### config.mk
export PLATFORM = asap7
export DESIGN_NAME = step_counter_flat
export DESIGN_NICKNAME = d
export VERILOG_FILES = /design/src/rtl/step_counter_if.sv /design/src/rtl/step_counter.sv /design/src/flat_wrapper.sv
export SDC_FILE = /design/constraint.sdc
export NUM_CORES = 1
export LEC_CHECK = 0
export BUFFER_PORTS_ARGS = -buffer_cell BUFx3_ASAP7_75t_R
export CORE_MARGIN = 2
export CORE_UTILIZATION = 51
export CORNER = TC
export DETAILED_ROUTE_END_ITERATION = 10
export PLACE_DENSITY = 0.79
export SLEW_MARGIN = 30
export SYNTH_ARGS = -nofsm -noshare
export SYNTH_HDL_FRONTEND = slang
export SYNTH_SLANG_ARGS = --single-unit
### constraint.sdc
# times in ps, capacitances in fF
create_clock -name clk -period 450 [get_ports clk]
set_input_delay 22.5 -clock clk [delete_from_list [all_inputs] [get_ports clk]]
set_output_delay 22.5 -clock clk [all_outputs]
set_load 5 [all_outputs]
### src/rtl/step_counter_if.sv
// Control/status bundle for step_counter: the master drives the controls,
// and the slave (the counter) returns count, ovf and tc.
interface step_counter_if #(
   parameter int WIDTH  = 8,
   parameter int STEP_W = 4
);
   logic              enable;
   logic              load;
   logic [WIDTH-1:0]  load_value;
   logic              up;
   logic [STEP_W-1:0] step;
   logic              sat_mode;
   logic [WIDTH-1:0]  terminal;
   logic [WIDTH-1:0]  count;
   logic              ovf;
   logic              tc;

   modport master (
      output enable, load, load_value, up, step, sat_mode, terminal,
      input  count, ovf, tc
   );

   modport slave (
      input  enable, load, load_value, up, step, sat_mode, terminal,
      output count, ovf, tc
   );
endinterface

### src/rtl/step_counter.sv
// Up/down counter with programmable step, parallel load and wrap/saturate.
// Optional STEP_COUNTER_STICKY_OVF_EN: ovf holds until load or reset.
module step_counter #(
   parameter int                 WIDTH       = 8,
   parameter int                 STEP_W      = 4,
   parameter logic [WIDTH-1:0]   RESET_VALUE = '0
) (
   input logic           clk,
   input logic           rst_b,
   step_counter_if.slave bus
);

   localparam logic [WIDTH-1:0] MAX = '1;

   logic [WIDTH-1:0] count_q, count_d;
   logic             ovf_q, ovf_d;
   logic             tc_q, tc_d;
   logic [WIDTH:0]   step_x;
   logic [WIDTH:0]   sum;
   logic [WIDTH:0]   diff;

   always_comb begin
      step_x = {{(WIDTH + 1 - STEP_W){1'b0}}, bus.step};
      sum    = {1'b0, count_q} + step_x;
      diff   = {1'b0, count_q} - step_x;

      count_d = count_q;
`ifdef STEP_COUNTER_STICKY_OVF_EN
      ovf_d = ovf_q;
`else
      ovf_d = 1'b0;
`endif

      if (bus.load) begin
         count_d = bus.load_value;
         ovf_d   = 1'b0;
      end else if (bus.enable) begin
         if (bus.up) begin
            // bit WIDTH of the sum is the carry out
            if (sum[WIDTH]) begin
               ovf_d   = 1'b1;
               count_d = bus.sat_mode ? MAX : sum[WIDTH-1:0];
            end else begin
               count_d = sum[WIDTH-1:0];
            end
         end else begin
            if (diff[WIDTH]) begin
               ovf_d   = 1'b1;
               count_d = bus.sat_mode ? '0 : diff[WIDTH-1:0];
            end else begin
               count_d = diff[WIDTH-1:0];
            end
         end
      end

      // compare the next count so tc lines up with the count it describes
      tc_d = (count_d == bus.terminal);
   end

   always_ff @(posedge clk or negedge rst_b) begin
      if (!rst_b) begin
         count_q <= RESET_VALUE;
         ovf_q   <= 1'b0;
         tc_q    <= 1'b0;
      end else begin
         count_q <= count_d;
         ovf_q   <= ovf_d;
         tc_q    <= tc_d;
      end
   end

   assign bus.count = count_q;
   assign bus.ovf   = ovf_q;
   assign bus.tc    = tc_q;

endmodule

### src/flat_wrapper.sv
// flat-port wrapper written by rule: the top's interface ports become plain ports
module step_counter_flat 
#(
   parameter int                 WIDTH       = 8,
   parameter int                 STEP_W      = 4,
   parameter logic [WIDTH-1:0]   RESET_VALUE = '0
)
  (clk, rst_b, bus_enable, bus_load, bus_load_value, bus_up, bus_step, bus_sat_mode, bus_terminal, bus_count, bus_ovf, bus_tc);
  step_counter_if #(.WIDTH(WIDTH), .STEP_W(STEP_W)) bus_i ();
  input logic clk;
  input logic rst_b;
  input wire logic [$bits(bus_i.enable)-1:0] bus_enable;
  input wire logic [$bits(bus_i.load)-1:0] bus_load;
  input wire logic [$bits(bus_i.load_value)-1:0] bus_load_value;
  input wire logic [$bits(bus_i.up)-1:0] bus_up;
  input wire logic [$bits(bus_i.step)-1:0] bus_step;
  input wire logic [$bits(bus_i.sat_mode)-1:0] bus_sat_mode;
  input wire logic [$bits(bus_i.terminal)-1:0] bus_terminal;
  output wire logic [$bits(bus_i.count)-1:0] bus_count;
  output wire logic [$bits(bus_i.ovf)-1:0] bus_ovf;
  output wire logic [$bits(bus_i.tc)-1:0] bus_tc;
  assign bus_i.enable = bus_enable;
  assign bus_i.load = bus_load;
  assign bus_i.load_value = bus_load_value;
  assign bus_i.up = bus_up;
  assign bus_i.step = bus_step;
  assign bus_i.sat_mode = bus_sat_mode;
  assign bus_i.terminal = bus_terminal;
  assign bus_count = bus_i.count;
  assign bus_ovf = bus_i.ovf;
  assign bus_tc = bus_i.tc;
  step_counter #(.WIDTH(WIDTH), .STEP_W(STEP_W), .RESET_VALUE(RESET_VALUE)) u_core (.clk(clk), .rst_b(rst_b), .bus(bus_i));
endmodule
### asap7_excerpts/config.mk
# From asap7/config.mk (excerpt)
# A value set with ?= is a default, which the design's own settings replace.
export DONT_USE_CELLS          = *x1p*_ASAP7* *xp*_ASAP7*
export DONT_USE_CELLS          += SDF* ICG*
export IO_PLACER_H             ?= M4
export IO_PLACER_V             ?= M5
export PLACE_DENSITY ?= 0.60
export MIN_ROUTING_LAYER       ?= M2
export MIN_CLK_ROUTING_LAYER   ?= M4
export MAX_ROUTING_LAYER       ?= M7
### asap7_excerpts/tech.lef
# From asap7/lef/asap7_tech_1x_201209.lef (excerpt)
LAYER M2
  TYPE ROUTING ;
  DIRECTION HORIZONTAL ;
  WIDTH 0.018 ;
  PITCH 0.045 0.036 ;
END M2
LAYER M3
  TYPE ROUTING ;
  DIRECTION VERTICAL ;
  PITCH 0.036 ;
  WIDTH 0.018 ;
END M3
LAYER M4
  TYPE ROUTING ;
  DIRECTION HORIZONTAL ;
  PITCH 0.048 ;
  WIDTH 0.024 ;
END M4
LAYER M5
  TYPE ROUTING ;
  DIRECTION VERTICAL ;
  PITCH 0.048 ;
  WIDTH 0.024 ;
END M5
LAYER M6
  TYPE ROUTING ;
  DIRECTION HORIZONTAL ;
  PITCH 0.064 ;
  WIDTH 0.032 ;
END M6
LAYER M7
  TYPE ROUTING ;
  DIRECTION VERTICAL ;
  PITCH 0.064 ;
  WIDTH 0.032 ;
  TYPE ROUTING ;
  DIRECTION VERTICAL ;
END M7
# From asap7/lef/asap7sc7p5t_28_R_1x_220121a.lef (excerpt)
SITE asap7sc7p5t
  CLASS CORE ;
  SIZE 0.054 BY 0.270 ;
END asap7sc7p5t
### asap7_excerpts/setRC.tcl
# From asap7/setRC.tcl (excerpt)
# kohm/um and fF/um, for estimates until the routed wires are extracted.
set_layer_rc -layer M2 -resistance 4.62311E-02 -capacitance 1.84542E-01
set_layer_rc -layer M3 -resistance 3.63251E-02 -capacitance 1.53955E-01
set_layer_rc -layer M4 -resistance 2.03083E-02 -capacitance 1.89434E-01
set_layer_rc -layer M5 -resistance 1.93005E-02 -capacitance 1.71593E-01
set_layer_rc -layer M6 -resistance 1.18619E-02 -capacitance 1.76146E-01
set_layer_rc -layer M7 -resistance 1.25311E-02 -capacitance 1.47030E-01
set_wire_rc -signal -resistance 3.23151E-02 -capacitance 1.73323E-01
set_wire_rc -clock -resistance 5.13971E-02 -capacitance 1.44549E-01
### asap7_excerpts/cells.lib
/* An excerpt, not the whole library; the values are those that the flow read. It holds, for a
   selection of cell families, the type with the most instances after synthesis of the first run. It
   also covers part of the worst setup path after layout of the first run. Some of that path's arcs
   have their delay table, with only the index points near the path's slews and loads. Of an arc's
   conditions, only those that set its delay on the path are kept. The other tables are samples, cut
   to their first index points. Units and nominal conditions, the same in each file, are given once.
   Everything else is left out. */
/* asap7/lib/NLDM/asap7sc7p5t_AO_RVT_TT_nldm_211120.lib.gz */
library (asap7sc7p5t_AO_RVT_TT_nldm_211120) {
  delay_model : table_lookup;
  capacitive_load_unit (1,ff);
  leakage_power_unit : "1pW";
  time_unit : "1ps";
  voltage_unit : "1V";
  nom_temperature : 25;
  nom_voltage : 0.7;
  operating_conditions (PVT_0P7V_25C) {
    process : 1;
    temperature : 25;
    voltage : 0.7;
  }
  lu_table_template (delay_template_7x7_x1) {
    variable_1 : input_net_transition;
    variable_2 : total_output_net_capacitance;
  }
  power_lut_template (power_template_7x7_x1) {
    variable_1 : input_transition_time;
    variable_2 : total_output_net_capacitance;
  }
  cell (AO21x1_ASAP7_75t_R) {
    area : 0.08748;
    leakage_power () {
      value : 121.333;
    }
    pin (Y) {
      direction : output;
      function : "(A1 * A2) + (B)";
      internal_power () {
        related_pin : "B";
        when : "(!A1 * !A2)";
        rise_power (power_template_7x7_x1) {
          index_1 ("5, 10");
          index_2 ("0.72, 1.44, 2.88");
          values ( \
            "0.101072, 0.105126, 0.108445", \
            "0.096912, 0.100737, 0.104178" \
          );
        }
      }
    }
    pin (A1) {
      direction : input;
      capacitance : 0.556025;
    }
    pin (A2) {
      direction : input;
      capacitance : 0.57002;
    }
    pin (B) {
      direction : input;
      capacitance : 0.570737;
    }
  }
  cell (AO221x1_ASAP7_75t_R) {
    area : 0.1458;
    pin (Y) {
      direction : output;
      function : "(A1 * A2) + (B1 * B2) + (C)";
      timing () {
        related_pin : "C";
        timing_sense : positive_unate;
        timing_type : combinational;
        when : "(A1 * !A2 * B1 * !B2)";
        cell_fall (delay_template_7x7_x1) {
          index_1 ("20, 40, 80");
          index_2 ("2.88, 5.76");
          values ( \
            "42.5917, 52.9165", \
            "47.3508, 57.5929", \
            "55.1423, 65.6682" \
          );
        }
      }
    }
    pin (A1) {
      direction : input;
      capacitance : 0.47191;
    }
    pin (A2) {
      direction : input;
      capacitance : 0.437606;
    }
    pin (B1) {
      direction : input;
      capacitance : 0.517836;
    }
    pin (B2) {
      direction : input;
      capacitance : 0.484954;
    }
    pin (C) {
      direction : input;
      capacitance : 0.481658;
    }
  }
}
/* asap7/lib/NLDM/asap7sc7p5t_INVBUF_RVT_TT_nldm_220122.lib.gz */
library (asap7sc7p5t_INVBUF_RVT_TT_nldm_211120) {
  lu_table_template (delay_template_7x7_x1) {
    variable_1 : input_net_transition;
    variable_2 : total_output_net_capacitance;
  }
  cell (INVx1_ASAP7_75t_R) {
    area : 0.04374;
    leakage_power () {
      value : 51.1588;
    }
    pin (Y) {
      direction : output;
      function : "!A";
    }
    pin (A) {
      direction : input;
      capacitance : 0.619928;
    }
  }
  cell (INVx3_ASAP7_75t_R) {
    area : 0.0729;
    pin (Y) {
      direction : output;
      function : "!A";
      timing () {
        related_pin : "A";
        timing_sense : negative_unate;
        timing_type : combinational;
        cell_fall (delay_template_7x7_x1) {
          index_1 ("20, 40");
          index_2 ("1.44, 2.88");
          values ( \
            "8.38607, 10.9878", \
            "10.9016, 14.5221" \
          );
        }
      }
    }
    pin (A) {
      direction : input;
      capacitance : 1.76686;
    }
  }
}
/* asap7/lib/NLDM/asap7sc7p5t_SEQ_RVT_TT_nldm_220123.lib */
library (asap7sc7p5t_SEQ_RVT_TT_nldm_220123) {
  lu_table_template (delay_template_7x7) {
    variable_1 : input_net_transition;
    variable_2 : total_output_net_capacitance;
  }
  cell (DFFASRHQNx1_ASAP7_75t_R) {
    area : 0.37908;
    pin (QN) {
      direction : output;
      function : "IQN";
      timing () {
        related_pin : "CLK";
        timing_sense : non_unate;
        timing_type : rising_edge;
        cell_rise (delay_template_7x7) {
          index_1 ("20, 40");
          index_2 ("0.72, 1.44, 2.88");
          values ( \
            "56.3661, 61.5683, 70.0939", \
            "61.9452, 67.1315, 75.668" \
          );
        }
      }
    }
    pin (CLK) {
      direction : input;
      capacitance : 0.462899;
    }
    pin (D) {
      direction : input;
      capacitance : 0.561679;
    }
    pin (RESETN) {
      direction : input;
      capacitance : 0.73979;
    }
    pin (SETN) {
      direction : input;
      capacitance : 1.07945;
    }
    ff (IQN,IQNN) {
      clear : "!SETN";
      clocked_on : "CLK";
      next_state : "!D";
      preset : "!RESETN";
    }
  }
}
/* asap7/lib/NLDM/asap7sc7p5t_SIMPLE_RVT_TT_nldm_211120.lib.gz */
library (asap7sc7p5t_SIMPLE_RVT_TT_nldm_211120) {
  lu_table_template (delay_template_7x7_x1) {
    variable_1 : input_net_transition;
    variable_2 : total_output_net_capacitance;
  }
  power_lut_template (power_template_7x7_x1) {
    variable_1 : input_transition_time;
    variable_2 : total_output_net_capacitance;
  }
  cell (AND2x2_ASAP7_75t_R) {
    area : 0.08748;
    leakage_power () {
      value : 149.786;
    }
    pin (Y) {
      direction : output;
      function : "(A * B)";
      internal_power () {
        related_pin : "B";
        rise_power (power_template_7x7_x1) {
          index_1 ("5, 10, 20");
          index_2 ("1.44, 2.88, 5.76");
          values ( \
            "0.175097, 0.183024, 0.191141", \
            "0.171715, 0.179555, 0.187858", \
            "0.165623, 0.170173, 0.177414" \
          );
        }
      }
    }
    pin (A) {
      direction : input;
      capacitance : 0.483326;
    }
    pin (B) {
      direction : input;
      capacitance : 0.526322;
    }
  }
  cell (AND4x2_ASAP7_75t_R) {
    area : 0.11664;
    pin (Y) {
      direction : output;
      function : "(A * B * C * D)";
      timing () {
        related_pin : "D";
        timing_sense : positive_unate;
        timing_type : combinational;
        cell_rise (delay_template_7x7_x1) {
          index_1 ("5, 10, 20");
          index_2 ("1.44, 2.88, 5.76");
          values ( \
            "35.8505, 40.578, 48.2422", \
            "36.7973, 41.5265, 49.1926", \
            "38.3768, 43.1163, 50.7862" \
          );
        }
      }
    }
    pin (A) {
      direction : input;
      capacitance : 0.594102;
    }
    pin (B) {
      direction : input;
      capacitance : 0.551155;
    }
    pin (C) {
      direction : input;
      capacitance : 0.548683;
    }
    pin (D) {
      direction : input;
      capacitance : 0.565816;
    }
  }
  cell (FAx1_ASAP7_75t_R) {
    area : 0.20412;
    pin (CON) {
      direction : output;
      function : "(!A * !B) + (!A * !CI) + (!B * !CI)";
      timing () {
        related_pin : "CI";
        timing_sense : negative_unate;
        timing_type : combinational;
        when : "(!A * B)";
        cell_rise (delay_template_7x7_x1) {
          index_1 ("10, 20");
          index_2 ("1.44, 2.88, 5.76");
          values ( \
            "25.8776, 37.3081, 60.1437", \
            "28.9828, 40.3977, 63.193" \
          );
        }
      }
    }
    pin (SN) {
      direction : output;
      function : "(A * B * !CI) + (A * !B * CI) + (!A * B * CI) + (!A * !B * !CI)";
    }
    pin (A) {
      direction : input;
      capacitance : 1.82696;
    }
    pin (B) {
      direction : input;
      capacitance : 1.99671;
    }
    pin (CI) {
      direction : input;
      capacitance : 1.49446;
    }
  }
  cell (NOR2x1_ASAP7_75t_R) {
    area : 0.08748;
    pin (Y) {
      direction : output;
      function : "(!A * !B)";
      timing () {
        related_pin : "A";
        timing_sense : negative_unate;
        timing_type : combinational;
        cell_fall (delay_template_7x7_x1) {
          index_1 ("40, 80");
          index_2 ("0.72, 1.44");
          values ( \
            "18.1092, 21.9899", \
            "24.4864, 29.4085" \
          );
        }
      }
    }
    pin (A) {
      direction : input;
      capacitance : 1.00136;
    }
    pin (B) {
      direction : input;
      capacitance : 1.01718;
    }
  }
  cell (OR3x1_ASAP7_75t_R) {
    area : 0.08748;
    pin (Y) {
      direction : output;
      function : "(A) + (B) + (C)";
      timing () {
        related_pin : "C";
        timing_sense : positive_unate;
        timing_type : combinational;
        cell_fall (delay_template_7x7_x1) {
          index_1 ("5, 10, 20");
          index_2 ("0.72, 1.44, 2.88, 5.76");
          values ( \
            "27.9606, 31.5357, 37.4773, 47.77", \
            "29.074, 32.6708, 38.621, 48.8835", \
            "31.1625, 34.7543, 40.6799, 50.9759" \
          );
        }
      }
    }
    pin (A) {
      direction : input;
      capacitance : 0.591509;
    }
    pin (B) {
      direction : input;
      capacitance : 0.553062;
    }
    pin (C) {
      direction : input;
      capacitance : 0.553348;
    }
  }
}
* After elaboration in Yosys (flattened, before gate mapping)
Cells that the tools add are included.
Word-level totals: flip-flop bits (word level) 10, bits of input ports 26, word-level logic and storage cells 18
Cells by class: add/sub/neg operators 2, equal/unequal tests 1, mux-type cells 12
Operators with widths (number):
- two-way mux 8 bit | 7
- adder 8 x 4 -> 9 bit | 1
- subtractor 8 x 4 -> 9 bit | 1
- == test 8 bit | 1
- two-way mux 1 bit | 5

* Logic depth before layout (Yosys ltp)
Gate-level depths: netlist of the first run.
depth after elaboration 7, mapped depth 12, mapped depth without buffers 11

* Least setup slack after synthesis of the first run
OpenSTA, ideal clock, no wires.
kind register to register, start reg u_core.count_q[0], in the netlist u_core.bus.count[0], end reg u_core.tc_q, in the netlist u_core.bus.tc, library setup time 21.7 ps, arrival 447.7 ps, required time 428.3 ps, path slack -19.4 ps, cell stages (with the launch flop) 13, clock period less this slack 469.4 ps, cells stage by stage DFFASRHQNx1 > INVx1 > AND2x2 > FAx1 > NOR2x1 > AO221x1 > BUFx3 > AO32x1 > OR3x1 > AO32x1 > AOI221x1 > AND5x1 > AND4x2
On the way: longest elaborated chain between the ends 7, elaborated cells on any way between the ends 10
Ends and longest elaborated chain:
- start, declared | RTL line step_counter.sv:15 | logic [WIDTH-1:0] count_q, count_d;
- start signal, assigned | RTL line step_counter.sv:66 | count_q <= count_d;
- subtractor 8 x 4 -> 9 bit / adder 8 x 4 -> 9 bit (equally long branches) | RTL line step_counter.sv:25, step_counter.sv:24
- two-way mux 8 bit, on equally long branches | RTL line step_counter.sv:49, step_counter.sv:42
- two-way mux 8 bit, on equally long branches | RTL line step_counter.sv:47, step_counter.sv:40
- two-way mux 8 bit | RTL line step_counter.sv:38 | if (bus.up) begin
- two-way mux 8 bit * | RTL line step_counter.sv:37 | end else if (bus.enable) begin
- two-way mux 8 bit * | RTL line step_counter.sv:34 | if (bus.load) begin
- == test 8 bit * | RTL line step_counter.sv:57 | tc_d = (count_d == bus.terminal);
- net u_core.tc_d | RTL line step_counter.sv:17 | logic tc_q, tc_d;
- end signal, assigned | RTL line step_counter.sv:68 | tc_q <= tc_d;
- end, declared | RTL line step_counter.sv:17
Mark *: on every way through the listed nets, which the timed path passes. The rest lies on a longest branch.

* Worst setup path after layout of the first run
Ends and elaborated chain as after synthesis.

* Cells and area after synthesis of the first run, for the excerpt's cell types
Cells by type:
- INVx1 | number 19, area of all instances 0.831 µm²
- AND2x2 | number 11, area of all instances 0.962 µm²
- AO21x1 | number 11, area of all instances 0.962 µm²
- DFFASRHQNx1 | number 10, area of all instances 3.791 µm²
- OR3x1 | number 9, area of all instances 0.787 µm²
- NOR2x1 | number 8, area of all instances 0.700 µm²
- AO221x1 | number 6, area of all instances 0.875 µm²
- FAx1 | number 3, area of all instances 0.612 µm²
- AND4x2 | number 2, area of all instances 0.233 µm²
- INVx3 | number 1, area of all instances 0.073 µm²
- types not in the excerpt (33) | number 103, area of all instances 12.699 µm²
- all cells | number 183, area of all instances 22.526 µm²

* Slew, load and delay along the final worst setup path of the first run
Loads are pin plus wire capacitance. Wire resistance can move a delay away from a plain table lookup.
Launch: kind register to register, clock arrival at the launching flip-flop 41.6 ps
Arcs:
- DFFASRHQNx1 | timing arc CLK to QN, transitions rise to rise, wire delay to the input 0.0 ps, input slew 23.7 ps, load capacitance 2.55 fF, arc delay 69.1 ps, arrival at the output 110.6 ps
- INVx3 | timing arc A to Y, transitions rise to fall, wire delay to the input 0.2 ps, input slew 36.7 ps, load capacitance 1.41 fF, arc delay 10.4 ps, arrival at the output 121.2 ps
- AND2x2 | timing arc B to Y, transitions fall to fall, wire delay to the input 0.1 ps, input slew 11.2 ps, load capacitance 1.55 fF, arc delay 21.3 ps, arrival at the output 142.6 ps
- FAx1 | timing arc CI to CON, transitions fall to rise, wire delay to the input 0.1 ps, input slew 10.4 ps, load capacitance 3.28 fF, arc delay 40.5 ps, arrival at the output 183.2 ps
- NOR2x1 | timing arc A to Y, transitions rise to fall, wire delay to the input 0.3 ps, input slew 76.0 ps, load capacitance 1.23 fF, arc delay 27.2 ps, arrival at the output 210.7 ps
- AO221x1 | timing arc C to Y, transitions fall to fall, wire delay to the input 0.1 ps, input slew 27.2 ps, load capacitance 5.21 fF, arc delay 52.5 ps, arrival at the output 263.2 ps
- AO32x1 | timing arc A1 to Y, transitions fall to fall, wire delay to the input 0.3 ps, input slew 43.5 ps, load capacitance 1.17 fF, arc delay 37.8 ps, arrival at the output 301.3 ps
- OR3x1 | timing arc C to Y, transitions fall to fall, wire delay to the input 0.1 ps, input slew 15.4 ps, load capacitance 2.30 fF, arc delay 37.2 ps, arrival at the output 338.6 ps
- AO32x1 | timing arc A2 to Y, transitions fall to fall, wire delay to the input 0.3 ps, input slew 23.2 ps, load capacitance 0.94 fF, arc delay 33.7 ps, arrival at the output 372.6 ps
- AOI221x1 | timing arc C to Y, transitions fall to rise, wire delay to the input 0.1 ps, input slew 13.3 ps, load capacitance 0.56 fF, arc delay 13.9 ps, arrival at the output 386.6 ps
- AND5x1 | timing arc A to Y, transitions rise to rise, wire delay to the input 0.0 ps, input slew 18.0 ps, load capacitance 0.61 fF, arc delay 37.0 ps, arrival at the output 423.6 ps
- AND4x2 | timing arc D to Y, transitions rise to rise, wire delay to the input 0.0 ps, input slew 15.5 ps, load capacitance 0.60 fF, arc delay 34.9 ps, arrival at the output 458.5 ps
End of the path: arrival 458.5 ps, required time 477.4 ps, path slack 18.8 ps

==> results of run 1 <==
## synth_stat cells (2+ instances only)
master,number,share of area (%)
INVx1,19,3.7
AND2x2,11,4.3
AO21x1,11,4.3
DFFASRHQNx1,10,17
OA21x2,10,4.5
NAND2x1,9,3.5
OR3x1,9,3.5
BUFx2,8,2.6
NOR2x1,8,3.1
XNOR2x2,8,5.7
OA211x2,7,3.6
AO221x1,6,3.9
AND3x1,5,1.9
AND4x1,5,2.3
AOI211x1,5,3.9
MAJx2,4,2.3
OAI21x1,4,2.1
AOI21x1,3,1.6
BUFx3,3,1.2
FAx1,3,2.7
AND4x2,2,1.0
AND5x1,2,1.0
AO211x2,2,2.1
AO22x1,2,1.2
AO31x2,2,2.1
AO32x1,2,1.0
AOI221x1,2,1.8
BUFx6f,2,1.3
NAND3x1,2,1.4
OA22x2,2,1.3
XNOR2x1,2,1.6
XOR2x2,2,1.4
## final timing paths
check	from	end	cells after the start
worst max-delay path	u_core.bus.count[0]	u_core.bus.tc	11
worst min-delay path	bus_load_value[3]	u_core.bus.count[3]	2
worst max register to register	u_core.bus.count[0]	u_core.bus.tc	11
worst min register to register	u_core.bus.count[4]	u_core.bus.count[4]	2
max in group asynchronous	rst_b	u_core.bus.count[5]	3
min in group asynchronous	rst_b	u_core.bus.count[3]	3
## cell type report
type / count / area, um^2
sequential: 10 / 3.791
tap: 48 / 1.400
inverter: 22 / 1.079
fill: 260 / 15.31
timing repair buffer: 45 / 3.893
multi-input combinational: 136 / 16.39
clock buffer: 4 / 0.3937
tie: 10 / 0.4374
## power by group
part / switching [uW] / leakage, uW / internal, uW / total [uW]
Combinational: 50.1 / 0.0170 / 45.3 / 95.4
Clock: 10.2 / 0.000443 / 14.2 / 24.4
Sequential: 4.15 / 0.00173 / 24.3 / 28.5
Total: 64.4 / 0.0192 / 83.8 / 148
## cells in the final DEF (no fill, tap or decap), types with 3 or more instances in the layout
| cell type | netlist | final |
|---|---|---|
| OA211x2 | 7 | 7 |
| INVx1 | 19 | 18 |
| TIEHIx1 | 1 | 10 |
| AO221x1 | 6 | 6 |
| AOI21x1 | 3 | 3 |
| AOI211x1 | 5 | 5 |
| FAx1 | 3 | 3 |
| OR3x1 | 9 | 9 |
| XNOR2x2 | 8 | 8 |
| OA21x2 | 10 | 10 |
| NOR2x1 | 8 | 8 |
| AND3x1 | 5 | 5 |
| AO21x1 | 11 | 11 |
| MAJx2 | 4 | 4 |
| BUFx3 | 3 | 42 |
| OAI21x1 | 4 | 4 |
| BUFx2 | 8 | 6 |
| DFFASRHQNx1 | 10 | 10 |
| NAND2x1 | 9 | 9 |
| AND4x1 | 5 | 5 |
| AND2x2 | 11 | 11 |
## metal layers
layer  track usage, %  up-vias  share of wire [%]
M1                  -      730                  -
M2              13.27     1093                 35
M3              11.76      161                 47
M4              2.221       21                 14
M5              1.585        0                3.7
M6                  0        0                  0
M7                  0        -                  0
## worst max-delay path: stages (launching register included)
cell and delay, ps:
DFFASRHQNx1 69, INVx3 10, AND2x2 21, FAx1 41, NOR2x1 27, AO221x1 52
AO32x1 38, OR3x1 37, AO32x1 34, AOI221x1 14, AND5x1 37, AND4x2 35
## through the flow
step | area [um^2] | total power (uW) | std cells | utilization, %
final | 27.38 | 148.2 | 275 | 64.14
after global routing | 27.38 | 153.6 | 275 | 64.14
after CTS | 27.38 | 147.9 | 275 | 64.14
after detailed placement | 26.77 | 123.8 | 268 | 62.70
after global placement | 26.77 | 123.3 | 268 | 62.70
after floorplan | 22.95 | 106.3 | 192 | -
## logic make-up (layout without fill, tap and decap cells)
family / count (synthesis) / in the layout / synth area share [%]
simple gates: 55 / 55 / 23.04
xor+xnor: 12 / 12 / 8.673
compound gates: 62 / 62 / 35.99
buf+inv: 36 / 71 / 10.23
flops: 10 / 10 / 16.83
fa+ha+maj: 7 / 7 / 5.049
other cells: 1 / 10 / 0.1942
## registers in the layout, indices dropped and copies added (netlist names)
name / count
u_core.bus.count: 8
u_core.bus.ovf: 1
u_core.bus.tc: 1
==> impl_metrics.sql, run 1 <==
INSERT INTO impl_metrics (metric_group, metric, value, unit) VALUES
('routing', 'drt-total-wl', '547', 'um'),
('clock_network', 'clkSinkCount', '10', ''),
('routing', 'drtAntennaViolNets', '0', ''),
('timing', 'tightestPinTransition', '85.42', 'ps'),
('clock_network', 'cts_root_cell', 'BUFx2', ''),
('clock_network', 'post_cts_resize_count', '0', ''),
('routing', 'wire_per_inst', '1.989', 'um'),
('placed_design', 'globalplace.congestion', '0.5147', ''),
('hold_path', 'hold_class', 'in -> reg', ''),
('floorplan', 'die_height', '10.65', 'um'),
('worst_setup_path', 'worstPathArrival', '459', 'ps'),
('synth', 'yosys_most_used_dff', 'DFFASRHQNx1', ''),
('routing', 'm4_routed_length', '75', 'um'),
('global_route', 'grt_pass1_vias', '1799', ''),
('pwr', 'leak', '0.01915', 'uW'),
('floorplan', 'floorplan.die_area', '113.3', 'um^2'),
('worst_setup_path', 'ff2ff_setup_slack', '19', 'ps'),
('floorplan', 'chipWidth', '10.65', 'um'),
('clock_network', 'clock_tree_from_tritoncts', 'done', ''),
('synth', 'synth_area', '22.53', 'um^2'),
('worst_setup_path', 'end_kind', 'register', ''),
('flow_run', 'max_cap_violations', '0', ''),
('routing', 'm3WireLength', '259', 'um'),
('global_route', 'grt_first_pass_wirelength', '876', 'um'),
('synth', 'synth_cell_types', '43', ''),
('run_status', 'run_status', 'finished clean', ''),
('clock_network', 'path_clk_slew', '24', 'ps'),
('synth', 'ys_seq_elements', '10', ''),
('floorplan', 'rows', '24', ''),
('global_route', 'total_global_routing_overflow', '0', ''),
('pwr', 'power.density_cell_area', '5414', 'nW/um^2'),
('routing', 'first_pass_iters', '2', ''),
('synth', 'synth-seq-area-share', '16.83', '%'),
('finish', 'areaGrowthSynthToFinish', '21.55', '%'),
('worst_setup_path', 'critical_path_fanouts_max', '7', ''),
('timing', 'setup_violations', '0', ''),
('timing', 'final_critical_path_setup_slack', '18.85', 'ps'),
('timing', 'period_utilization', '95.81', '%'),
('synth', 'postSynth.asyncResetShare', '100.0', '%'),
('timing', 'period_minus_slack', '431.2', 'ps'),
('synth', 'netlist_instances', '183', ''),
('synth', 'syn_area_per_cell', '0.1231', 'um^2'),
('routing', 'routed_via_density', '7.291', ''),
('routing', 'm2Wirelength', '191', 'um'),
('routing', 'detailroute.via_count', '2005', ''),
('clock_network', 'htree_levels', '1', ''),
('timing', 'slew_headroom', '73.31', '%'),
('timing', 'final_skew', '3.802', 'ps'),
('floorplan', 'initial_core_util', '52.77', '%'),
('timing', 'fmax', '2.319', 'GHz'),
('timing', 'holdWs', '1.306', 'ps'),
('timing', 'setup_repair_after_global_routing_missed_its_margin', 'no', ''),
('clock_network', 'clk_latency', '42', 'ps'),
('clock_network', 'cts_hold_repair.buffers', '3', ''),
('floorplan', 'coreArea', '42.69', 'um^2'),
('finish', 'final_net_count', '257', ''),
('pwr', 'vdd_drop_max', '1.175', 'mV'),
('finish', 'n_antenna_cell', '0', ''),
('routing', 'starting_drc_count_in_detailed_routing', '80', ''),
('placed_design', 'pre_cts_slack', '21.67', 'ps'),
('timing', 'finalSetupTns', '0', 'ps'),
('worst_setup_path', 'path_class', 'reg -> reg', ''),
('worst_setup_path', 'worstSetupStartpointType', 'register', ''),
('placed_design', 'hpwlAfterDp', '453.9', 'um'),
('global_route', 'grt_start_max_net_pins', '19', ''),
('worst_setup_path', 'worst_ep_required_time', '477', 'ps'),
('routing', 'drc', '0', ''),
('global_route', 'track_usage', '5.965', '%'),
('clock_network', 'cts_buffers', '3', ''),
('clock_network', 'cts_setup_buffers', '0', ''),
('clock_network', 'clock_path_buffers', '2', ''),
('placed_design', 'place.port_buffers', '35', ''),
('timing', 'report.final.slew_viol_count', '0', ''),
('timing', 'hold_viol_final', '0', ''),
('synth', 'yosys_warnings', '1', ''),
('finish', 'layout-drive-gt1-share', '46.70', '%'),
('floorplan', 'top_level_ports', '36', '');
Power figures use the tool's default switching activity.
==> inputs of run 2 (changes only) <==
--- a/config.mk
+++ b/config.mk
@@ -5,12 +5,14 @@
 export SDC_FILE = /design/constraint.sdc
 export NUM_CORES = 1
 export LEC_CHECK = 0
+export ABC_AREA = 1
 export BUFFER_PORTS_ARGS = -buffer_cell BUFx3_ASAP7_75t_R
 export CORE_MARGIN = 2
-export CORE_UTILIZATION = 51
+export CORE_UTILIZATION = 53
 export CORNER = TC
 export DETAILED_ROUTE_END_ITERATION = 10
-export PLACE_DENSITY = 0.79
+export GPL_TIMING_DRIVEN = 0
+export PLACE_DENSITY = 0.8
 export SLEW_MARGIN = 30
 export SYNTH_ARGS = -nofsm -noshare
 export SYNTH_HDL_FRONTEND = slang
==> run 2 against run 1 <==
Compared with the run above: die area up 13%; power up 13%; critical path depth up 2; sequential power down 7.7%; clock-buffer cell count unchanged; routed wire length down 2.6%; via count up 4.5%; synthesized cell count up 37%; setup slack better by 13 ps; sequential cell count unchanged; clock skew down 1.5 ps; design area up 23%.
==> impl_metrics.sql, run 2 <==
INSERT INTO impl_metrics (metric_group, metric, value, unit) VALUES
('run_status', 'run_status', 'finished clean', ''),
('hold_path', 'worst_hold_startpoint', 'bus_load_value[0]', ''),
('worst_setup_path', 'worstReg2RegEnd', 'u_core.bus.tc', ''),
('pwr', 'power.density_cell_area', '4983', 'nW/um^2'),
('floorplan', 'coreArea', '50.80', 'um^2'),
('worst_setup_path', 'path_cells', 'NOR2x1 -> FAx1 -> INVx1 -> NAND3x1 -> AOI21x1 -> AOI21x1 -> NAND2x1 -> AOI21x1 -> NOR2x2 -> XOR2x1 -> NOR2x1 -> NAND2x1 -> NOR2x2', ''),
('synth', 'ys_top_cells_by_area', 'DFFASRHQNx1, AOI21x1, OAI21x1', ''),
('timing', 'finalSetupTns', '0', 'ps'),
('placed_design', 'globalplace.congestion', '0.5277', ''),
('worst_setup_path', 'worst_ep_required_time', '475', 'ps'),
('timing', 'hold_viol_final', '0', ''),
('finish', 'final_net_count', '327', ''),
('routing', 'top_signal_layer_used', 'M5', ''),
('clock_network', 'path_clk_slew', '20', 'ps'),
('timing', 'fmax', '2.390', 'GHz'),
('worst_setup_path', 'end_kind', 'register', ''),
('global_route', 'total_global_routing_overflow', '0', ''),
('finish', 'nFillCells', '305', ''),
('hold_path', 'hold_class', 'in -> reg', ''),
('worst_setup_path', 'path_class', 'reg -> reg', ''),
('synth', 'netlist_top_cells_count', 'INVx1, AOI21x1, NOR2x1, NAND2x1, OAI21x1', ''),
('synth', 'synthDominantAreaCellType', 'DFFASRHQNx1', ''),
('finish', 'n_antenna_cell', '0', ''),
('synth', 'syn_area_per_cell', '0.1136', 'um^2'),
('routing', 'drt-total-wl', '533', 'um'),
('clock_network', 'cts_buffers', '3', ''),
('timing', 'setup_repair_after_global_routing_missed_its_margin', 'no', ''),
('finish', 'layout-drive-gt1-share', '29.63', '%'),
('routing', 'wire_per_inst', '1.527', 'um'),
('global_route', 'grt_pass1_vias', '1970', ''),
('timing', 'slew_headroom', '68.89', '%'),
('placed_design', 'hpwlAfterDp', '481.2', 'um'),
('clock_network', 'htree_levels', '1', ''),
('pwr', 'vdd_drop_max', '0.8922', 'mV'),
('routing', 'm4_routed_length', '44', 'um'),
('timing', 'period_utilization', '92.99', '%'),
('routing', 'm3WireLength', '267', 'um'),
('routing', 'm2Wirelength', '204', 'um'),
('synth', 'ys_seq_elements', '10', ''),
('synth', 'synth_area', '28.50', 'um^2'),
('routing', 'first_pass_iters', '2', ''),
('worst_setup_path', 'ff2ff_setup_slack', '32', 'ps'),
('timing', 'tightestPinTransition', '99.54', 'ps'),
('finish', 'final_common_cell', 'INVx1', ''),
('worst_setup_path', 'worstSetupStartpointType', 'register', ''),
('global_route', 'grt_first_pass_wirelength', '910', 'um'),
('synth', 'synth_top_area_share', '13.30', '%'),
('synth', 'netlist_instances', '251', ''),
('timing', 'final_skew', '2.305', 'ps'),
('floorplan', 'die_height', '11.33', 'um'),
('synth', 'synth-seq-area-share', '13.30', '%'),
('synth', 'yosys_most_used_dff', 'DFFASRHQNx1', ''),
('synth', 'postSynth.asyncResetShare', '100.0', '%'),
('routing', 'starting_drc_count_in_detailed_routing', '19', ''),
('timing', 'report.final.slew_viol_count', '0', ''),
('timing', 'setup_violations', '0', ''),
('global_route', 'track_usage', '5.388', '%'),
('finish', 'largest_reg_flops', '8', ''),
('routing', 'routed_via_density', '6.003', ''),
('worst_setup_path', 'rr_startpoint', 'u_core.bus.count[0]', ''),
('worst_setup_path', 'critical-path-top-cell-by-count', 'AOI21x1', ''),
('clock_network', 'clk_latency', '40', 'ps'),
('worst_setup_path', 'worstPathArrival', '443', 'ps'),
('routing', 'drc', '0', ''),
('finish', 'areaGrowthSynthToFinish', '18.11', '%'),
('synth', 'synth_cell_types', '31', ''),
('floorplan', 'floorplan.die_area', '128.4', 'um^2'),
('worst_setup_path', 'worstRegToRegCells', '13', ''),
('hold_path', 'hold_depth', '3', ''),
('finish', 'finalCoreUtilization', '66.27', '%'),
('worst_setup_path', 'highest_delay_cell_along_the_critical_path', 'DFFASRHQNx1', ''),
('clock_network', 'clock_tree_from_tritoncts', 'done', ''),
('pwr', 'leak', '0.02357', 'uW'),
('global_route', 'grt_start_max_net_pins', '11', ''),
('synth', 'synthMostInstantiatedCell', 'INVx1', ''),
('hold_path', 'min_to', 'u_core.bus.count[0]', ''),
('pwr', 'total_power', '167.8', 'uW'),
('synth', 'yosys_warnings', '1', ''),
('clock_network', 'clkSinkCount', '10', ''),
('routing', 'detailroute.via_count', '2095', ''),
('clock_network', 'post_cts_resize_count', '0', ''),
('floorplan', 'chipWidth', '11.33', 'um'),
('flow_run', 'max_cap_violations', '0', ''),
('finish', 'final_cell_mix', 'INVx1, BUFx3, AOI21x1', ''),
('clock_network', 'clock_path_buffers', '2', ''),
('floorplan', 'initial_core_util', '56.11', '%'),
('floorplan', 'rows', '26', ''),
('worst_setup_path', 'worst_path_largest_cell_delay', '79', 'ps'),
('placed_design', 'place.port_buffers', '30', ''),
('timing', 'period_minus_slack', '418.4', 'ps'),
('floorplan', 'top_level_ports', '36', ''),
('routing', 'drtAntennaViolNets', '0', ''),
('worst_setup_path', 'critical_path_fanouts_max', '7', ''),
('clock_network', 'cts_root_cell', 'BUFx2', '');
==> run 2: worst max-delay path by stage <==
stage | start | end | slack [ps] | cells after the start
after floorplan | u_core.bus.count[1] | u_core.bus.tc | 29 | 14
after detailed placement | u_core.bus.count[1] | u_core.bus.tc | 18 | 13
after global routing | u_core.bus.count[0] | u_core.bus.tc | 11 | 14
final | u_core.bus.count[0] | u_core.bus.tc | 32 | 13
after global placement | u_core.bus.count[1] | u_core.bus.tc | 18 | 13
after CTS | u_core.bus.count[1] | u_core.bus.tc | 15 | 13
==> run 2: layer usage <==
layer  vias to the layer above  track usage [%]
M5                           0            1.344
M1                         848                -
M3                          82            11.24
M2                        1146            11.42
M4                          19            1.977
M7                           -                0
M6                           0                0
==> run 2: cell type report <==
type | instances | area, um^2 | area share (%)
flip-flops and latches | 10 | 3.791 | 11.26
inverters | 52 | 2.449 | 7.276
repair buffers | 33 | 2.858 | 8.489
multi-input cells | 175 | 20.31 | 60.33
well taps | 52 | 1.516 | 4.504
clock buffers | 4 | 0.3937 | 1.169
tie cells | 10 | 0.4374 | 1.299
plain buffers | 13 | 1.910 | 5.673
==> run 2: where the power goes <==
part,switching [uW],internal (uW),leakage (uW)
Sequential,2.34,24.0,0.00176
Clock,9.07,14.2,0.000443
Combinational,70.5,47.7,0.0214
Total,81.9,85.8,0.0236
==> run 2: what timing repair did <==
item | in CTS | in global routing
endpoints found under the setup margin | 0 | 1
hold endpoints to repair | 10 | 0
hold buffers | 2 | 0
setup buffers | 0 | 1
==> run 2: cell families (layout without fill, tap and decap cells) <==
logic type | after synthesis | in the layout | synth area share [%]
other cells | 1 | 10 | 0.1535
xor+xnor | 13 | 13 | 7.519
compound gates | 73 | 73 | 29.41
buf+inv | 65 | 102 | 15.29
fa+ha+maj | 3 | 3 | 2.148
flops | 10 | 10 | 13.30
simple gates | 86 | 86 | 32.17
==> run 2: critical path, delay by kind of cell (launching register included) <==
family / cells / cell delay (ps)
adder cells (fa/ha/maj): 1 / 40
AO/OA/AOI/OAI: 3 / 89
buffers and inverters: 1 / 33
flip-flops: 1 / 79
AND/OR/NAND/NOR: 7 / 133
XOR/XNOR: 1 / 27
==> run 2: metrics by stage <==
step | instances | hold slack (ps) | setup slack [ps] | cell area, um^2
finish | 349 | 7.545 | 31.57 | 33.67
global route | 349 | 7.786 | 11.24 | 33.67
CTS | 348 | 7.386 | 15.12 | 33.58
detailed placement | 342 | 20.33 | 18.13 | 33.04
global placement | 342 | 20.23 | 18.43 | 33.04
floorplan | 260 | 1.337 | 29.40 | 28.90
==> inputs of run 3 (changes only) <==
--- a/config.mk
+++ b/config.mk
@@ -5,14 +5,14 @@
 export SDC_FILE = /design/constraint.sdc
 export NUM_CORES = 1
 export LEC_CHECK = 0
-export ABC_AREA = 1
 export BUFFER_PORTS_ARGS = -buffer_cell BUFx3_ASAP7_75t_R
 export CORE_MARGIN = 2
-export CORE_UTILIZATION = 53
+export CORE_UTILIZATION = 51
 export CORNER = TC
+export CTS_BUF_LIST = BUFx16f_ASAP7_75t_R
 export DETAILED_ROUTE_END_ITERATION = 10
 export GPL_TIMING_DRIVEN = 0
-export PLACE_DENSITY = 0.8
+export PLACE_DENSITY = 0.79
 export SLEW_MARGIN = 30
 export SYNTH_ARGS = -nofsm -noshare
 export SYNTH_HDL_FRONTEND = slang
==> constraint.sdc (replaced) <==
# times in ps, capacitances in fF
create_clock -name clk -period 450 [get_ports clk]
set_input_delay 22.5 -clock clk [delete_from_list [all_inputs] [get_ports clk]]
set_output_delay 22.5 -clock clk [all_outputs]
set_load 1 [all_outputs]
==> run 3 against run 2 <==
Compared with the run above: setup slack worse by 24 ps; via count decreased by 7.3%; clock power grew 150%; worst hold slack better by 1.0 ps; non-clock buffer count increased by 6; clock-buffer cell count is 1 lower; die area down 12%; critical endpoint unchanged; largest cell class unchanged; highest routed layer unchanged.
==> impl_metrics.sql, run 3 (synthesized netlist as in run 1, its figures left out) <==
INSERT INTO impl_metrics (metric_group, metric, value, unit) VALUES
('run_status', 'run_status', 'finished clean', ''),
('worst_setup_path', 'worstSetupStartpointType', 'register', ''),
('clock_network', 'clock_tree_from_tritoncts', 'done', ''),
('global_route', 'total_global_routing_overflow', '0', ''),
('timing', 'slew_headroom', '77.58', '%'),
('finish', 'final_cell_mix', 'BUFx3, INVx1, AND2x2, AO21x1', ''),
('floorplan', 'chipWidth', '10.65', 'um'),
('clock_network', 'cts_root_cell', 'BUFx16f', ''),
('worst_setup_path', 'rr_startpoint', 'u_core.bus.count[1]', ''),
('timing', 'report.final.slew_viol_count', '0', ''),
('worst_setup_path', 'worstSetupStartpoint', 'u_core.bus.count[1]', ''),
('timing', 'tightestPinTransition', '71.74', 'ps'),
('global_route', 'grt_start_max_net_pins', '11', ''),
('floorplan', 'coreArea', '42.69', 'um^2'),
('finish', 'finalCoreUtilization', '67.01', '%'),
('worst_setup_path', 'critical_path_fanouts_max', '7', ''),
('clock_network', 'clock_path_buffers', '2', ''),
('placed_design', 'pre_cts_slack', '-28.61', 'ps'),
('pwr', 'leak', '0.02104', 'uW'),
('finish', 'largest_reg_flops', '8', ''),
('worst_setup_path', 'path_class', 'reg -> reg', ''),
('hold_path', 'hold_class', 'in -> reg', ''),
('finish', 'n_antenna_cell', '0', ''),
('timing', 'setup_violations', '0', ''),
('clock_network', 'htree_levels', '1', ''),
('timing', 'fmax', '2.261', 'GHz'),
('placed_design', 'hpwlAfterDp', '437.1', 'um'),
('worst_setup_path', 'end_kind', 'register', ''),
('global_route', 'grt_first_pass_wirelength', '835', 'um'),
('clock_network', 'clk_latency', '35', 'ps'),
('floorplan', 'floorplan.die_area', '113.3', 'um^2'),
('placed_design', 'globalplace.congestion', '0.5234', ''),
('clock_network', 'path_clk_slew', '8', 'ps'),
('flow_run', 'max_cap_violations', '0', ''),
('finish', 'layout-drive-gt1-share', '48.50', '%'),
('finish', 'final_common_cell', 'BUFx3', ''),
('timing', 'hold_viol_final', '0', ''),
('timing', 'period_utilization', '98.30', '%'),
('timing', 'final_critical_path_setup_slack', '7.644', 'ps'),
('clock_network', 'cts_buffers', '3', ''),
('routing', 'drc', '0', ''),
('finish', 'final_net_count', '264', ''),
('pwr', 'power.density_cell_area', '6313', 'nW/um^2'),
('placed_design', 'place.port_buffers', '32', ''),
('worst_setup_path', 'worstPathArrival', '458', 'ps'),
('routing', 'first_pass_iters', '2', ''),
('timing', 'final_skew', '1.210', 'ps'),
('floorplan', 'initial_core_util', '52.77', '%'),
('timing', 'period_minus_slack', '442.4', 'ps'),
('finish', 'areaGrowthSynthToFinish', '26.99', '%'),
('routing', 'drtAntennaViolNets', '0', ''),
('pwr', 'vdd_drop_max', '1.051', 'mV'),
('worst_setup_path', 'worst_ep_required_time', '466', 'ps'),
('hold_path', 'worst_hold_startpoint', 'bus_load_value[4]', ''),
('routing', 'drt-total-wl', '531', 'um'),
('floorplan', 'rows', '24', ''),
('clock_network', 'clkSinkCount', '10', ''),
('routing', 'wire_per_inst', '1.890', 'um'),
('floorplan', 'die_height', '10.65', 'um'),
('routing', 'routed_via_density', '6.915', ''),
('global_route', 'track_usage', '5.739', '%'),
('floorplan', 'top_level_ports', '36', ''),
('routing', 'detailroute.via_count', '1943', ''),
('global_route', 'grt_pass1_vias', '1729', ''),
('routing', 'starting_drc_count_in_detailed_routing', '49', '');
==> run 3: changes by cell type in the layout (fill, tap and decap cells not counted), moves of 7 or more <==
cell / before / now
AND2x2: 4 / 11
NOR2x2: 12 / 0
AOI21x1: 31 / 3
NAND2x1: 26 / 9
OR3x1: 1 / 9
OA21x2: 1 / 10
OAI21x1: 26 / 4
XOR2x2: 9 / 2
INVx1: 45 / 17
XNOR2x2: 0 / 8
NOR2x1: 28 / 8
==> run 3: repair_timing <==
item	CTS	global route
setup buffers	2	2
gates resized for setup	2	0
hold buffers	2	0
endpoints found under the hold margin	10	0
pin swaps	2	1
endpoints found under the setup margin	1	1
==> run 3: area by class of cell <==
class	instances	area, um^2
plain buffers	14	1.254
clock buffers	3	0.9623
fillers	252	14.08
inverters	22	1.079
multi-input cells	136	16.39
flip-flops and latches	10	3.791
well taps	48	1.400
tie cells	10	0.4374
repair buffers	38	3.295
==> run 3: path summary, 6_finish.rpt <==
| check | slack (ps) | depth (start not counted) | to |
|---|---|---|---|
| worst max-delay path | 8 | 11 | u_core.bus.tc |
| worst min-delay path | 9 | 3 | u_core.bus.count[4] |
| worst max register to register | 8 | 11 | u_core.bus.tc |
| worst min register to register | 96 | 2 | u_core.bus.count[4] |
| max in group asynchronous | 419 | 3 | u_core.bus.tc |
| min in group asynchronous | 19 | 3 | u_core.bus.ovf |
==> run 3: routing by layer <==
layer	global-route usage [%]	vias to the layer above	part of all wire (%)	routed length, um
M1	-	742	-	-
M2	12.78	1044	37	196
M3	11.13	136	47	251
M4	1.862	21	11	60
M5	2.027	0	4.1	22
M6	0	0	0	0
M7	0	-	0	0
==> run 3: worst max-delay path: stages (launching register included) <==
cell         delay (ps)
DFFASRHQNx1          70
INVx2                24
FAx1                 47
NOR2x1               22
AO221x1              34
BUFx3                24
AO32x1               35
OR3x1                38
AO32x1               34
AOI221x1             17
AND5x1               39
AND4x2               36
==> run 3: through the flow <==
| stage | std cells | cell area (um^2) | power [uW] | TNS (ps) | hold slack, ps |
|---|---|---|---|---|---|
| after detailed placement | 272 | 27.12 | 119.6 | -28.61 | 19.96 |
| final | 281 | 28.61 | 180.6 | 0 | 8.595 |
| after CTS | 279 | 28.43 | 179.7 | 0 | 8.038 |
| after global routing | 281 | 28.61 | 186.9 | -0.1231 | 10.10 |
| after floorplan | 192 | 22.92 | 101.3 | 0 | 1.337 |
| after global placement | 272 | 27.12 | 119.3 | -27.20 | 19.99 |
==> run 3: power breakdown <==
part           switching, uW  internal (uW)
sequential              3.04           24.7
combinational           47.0           47.8
clock                   12.1           45.9
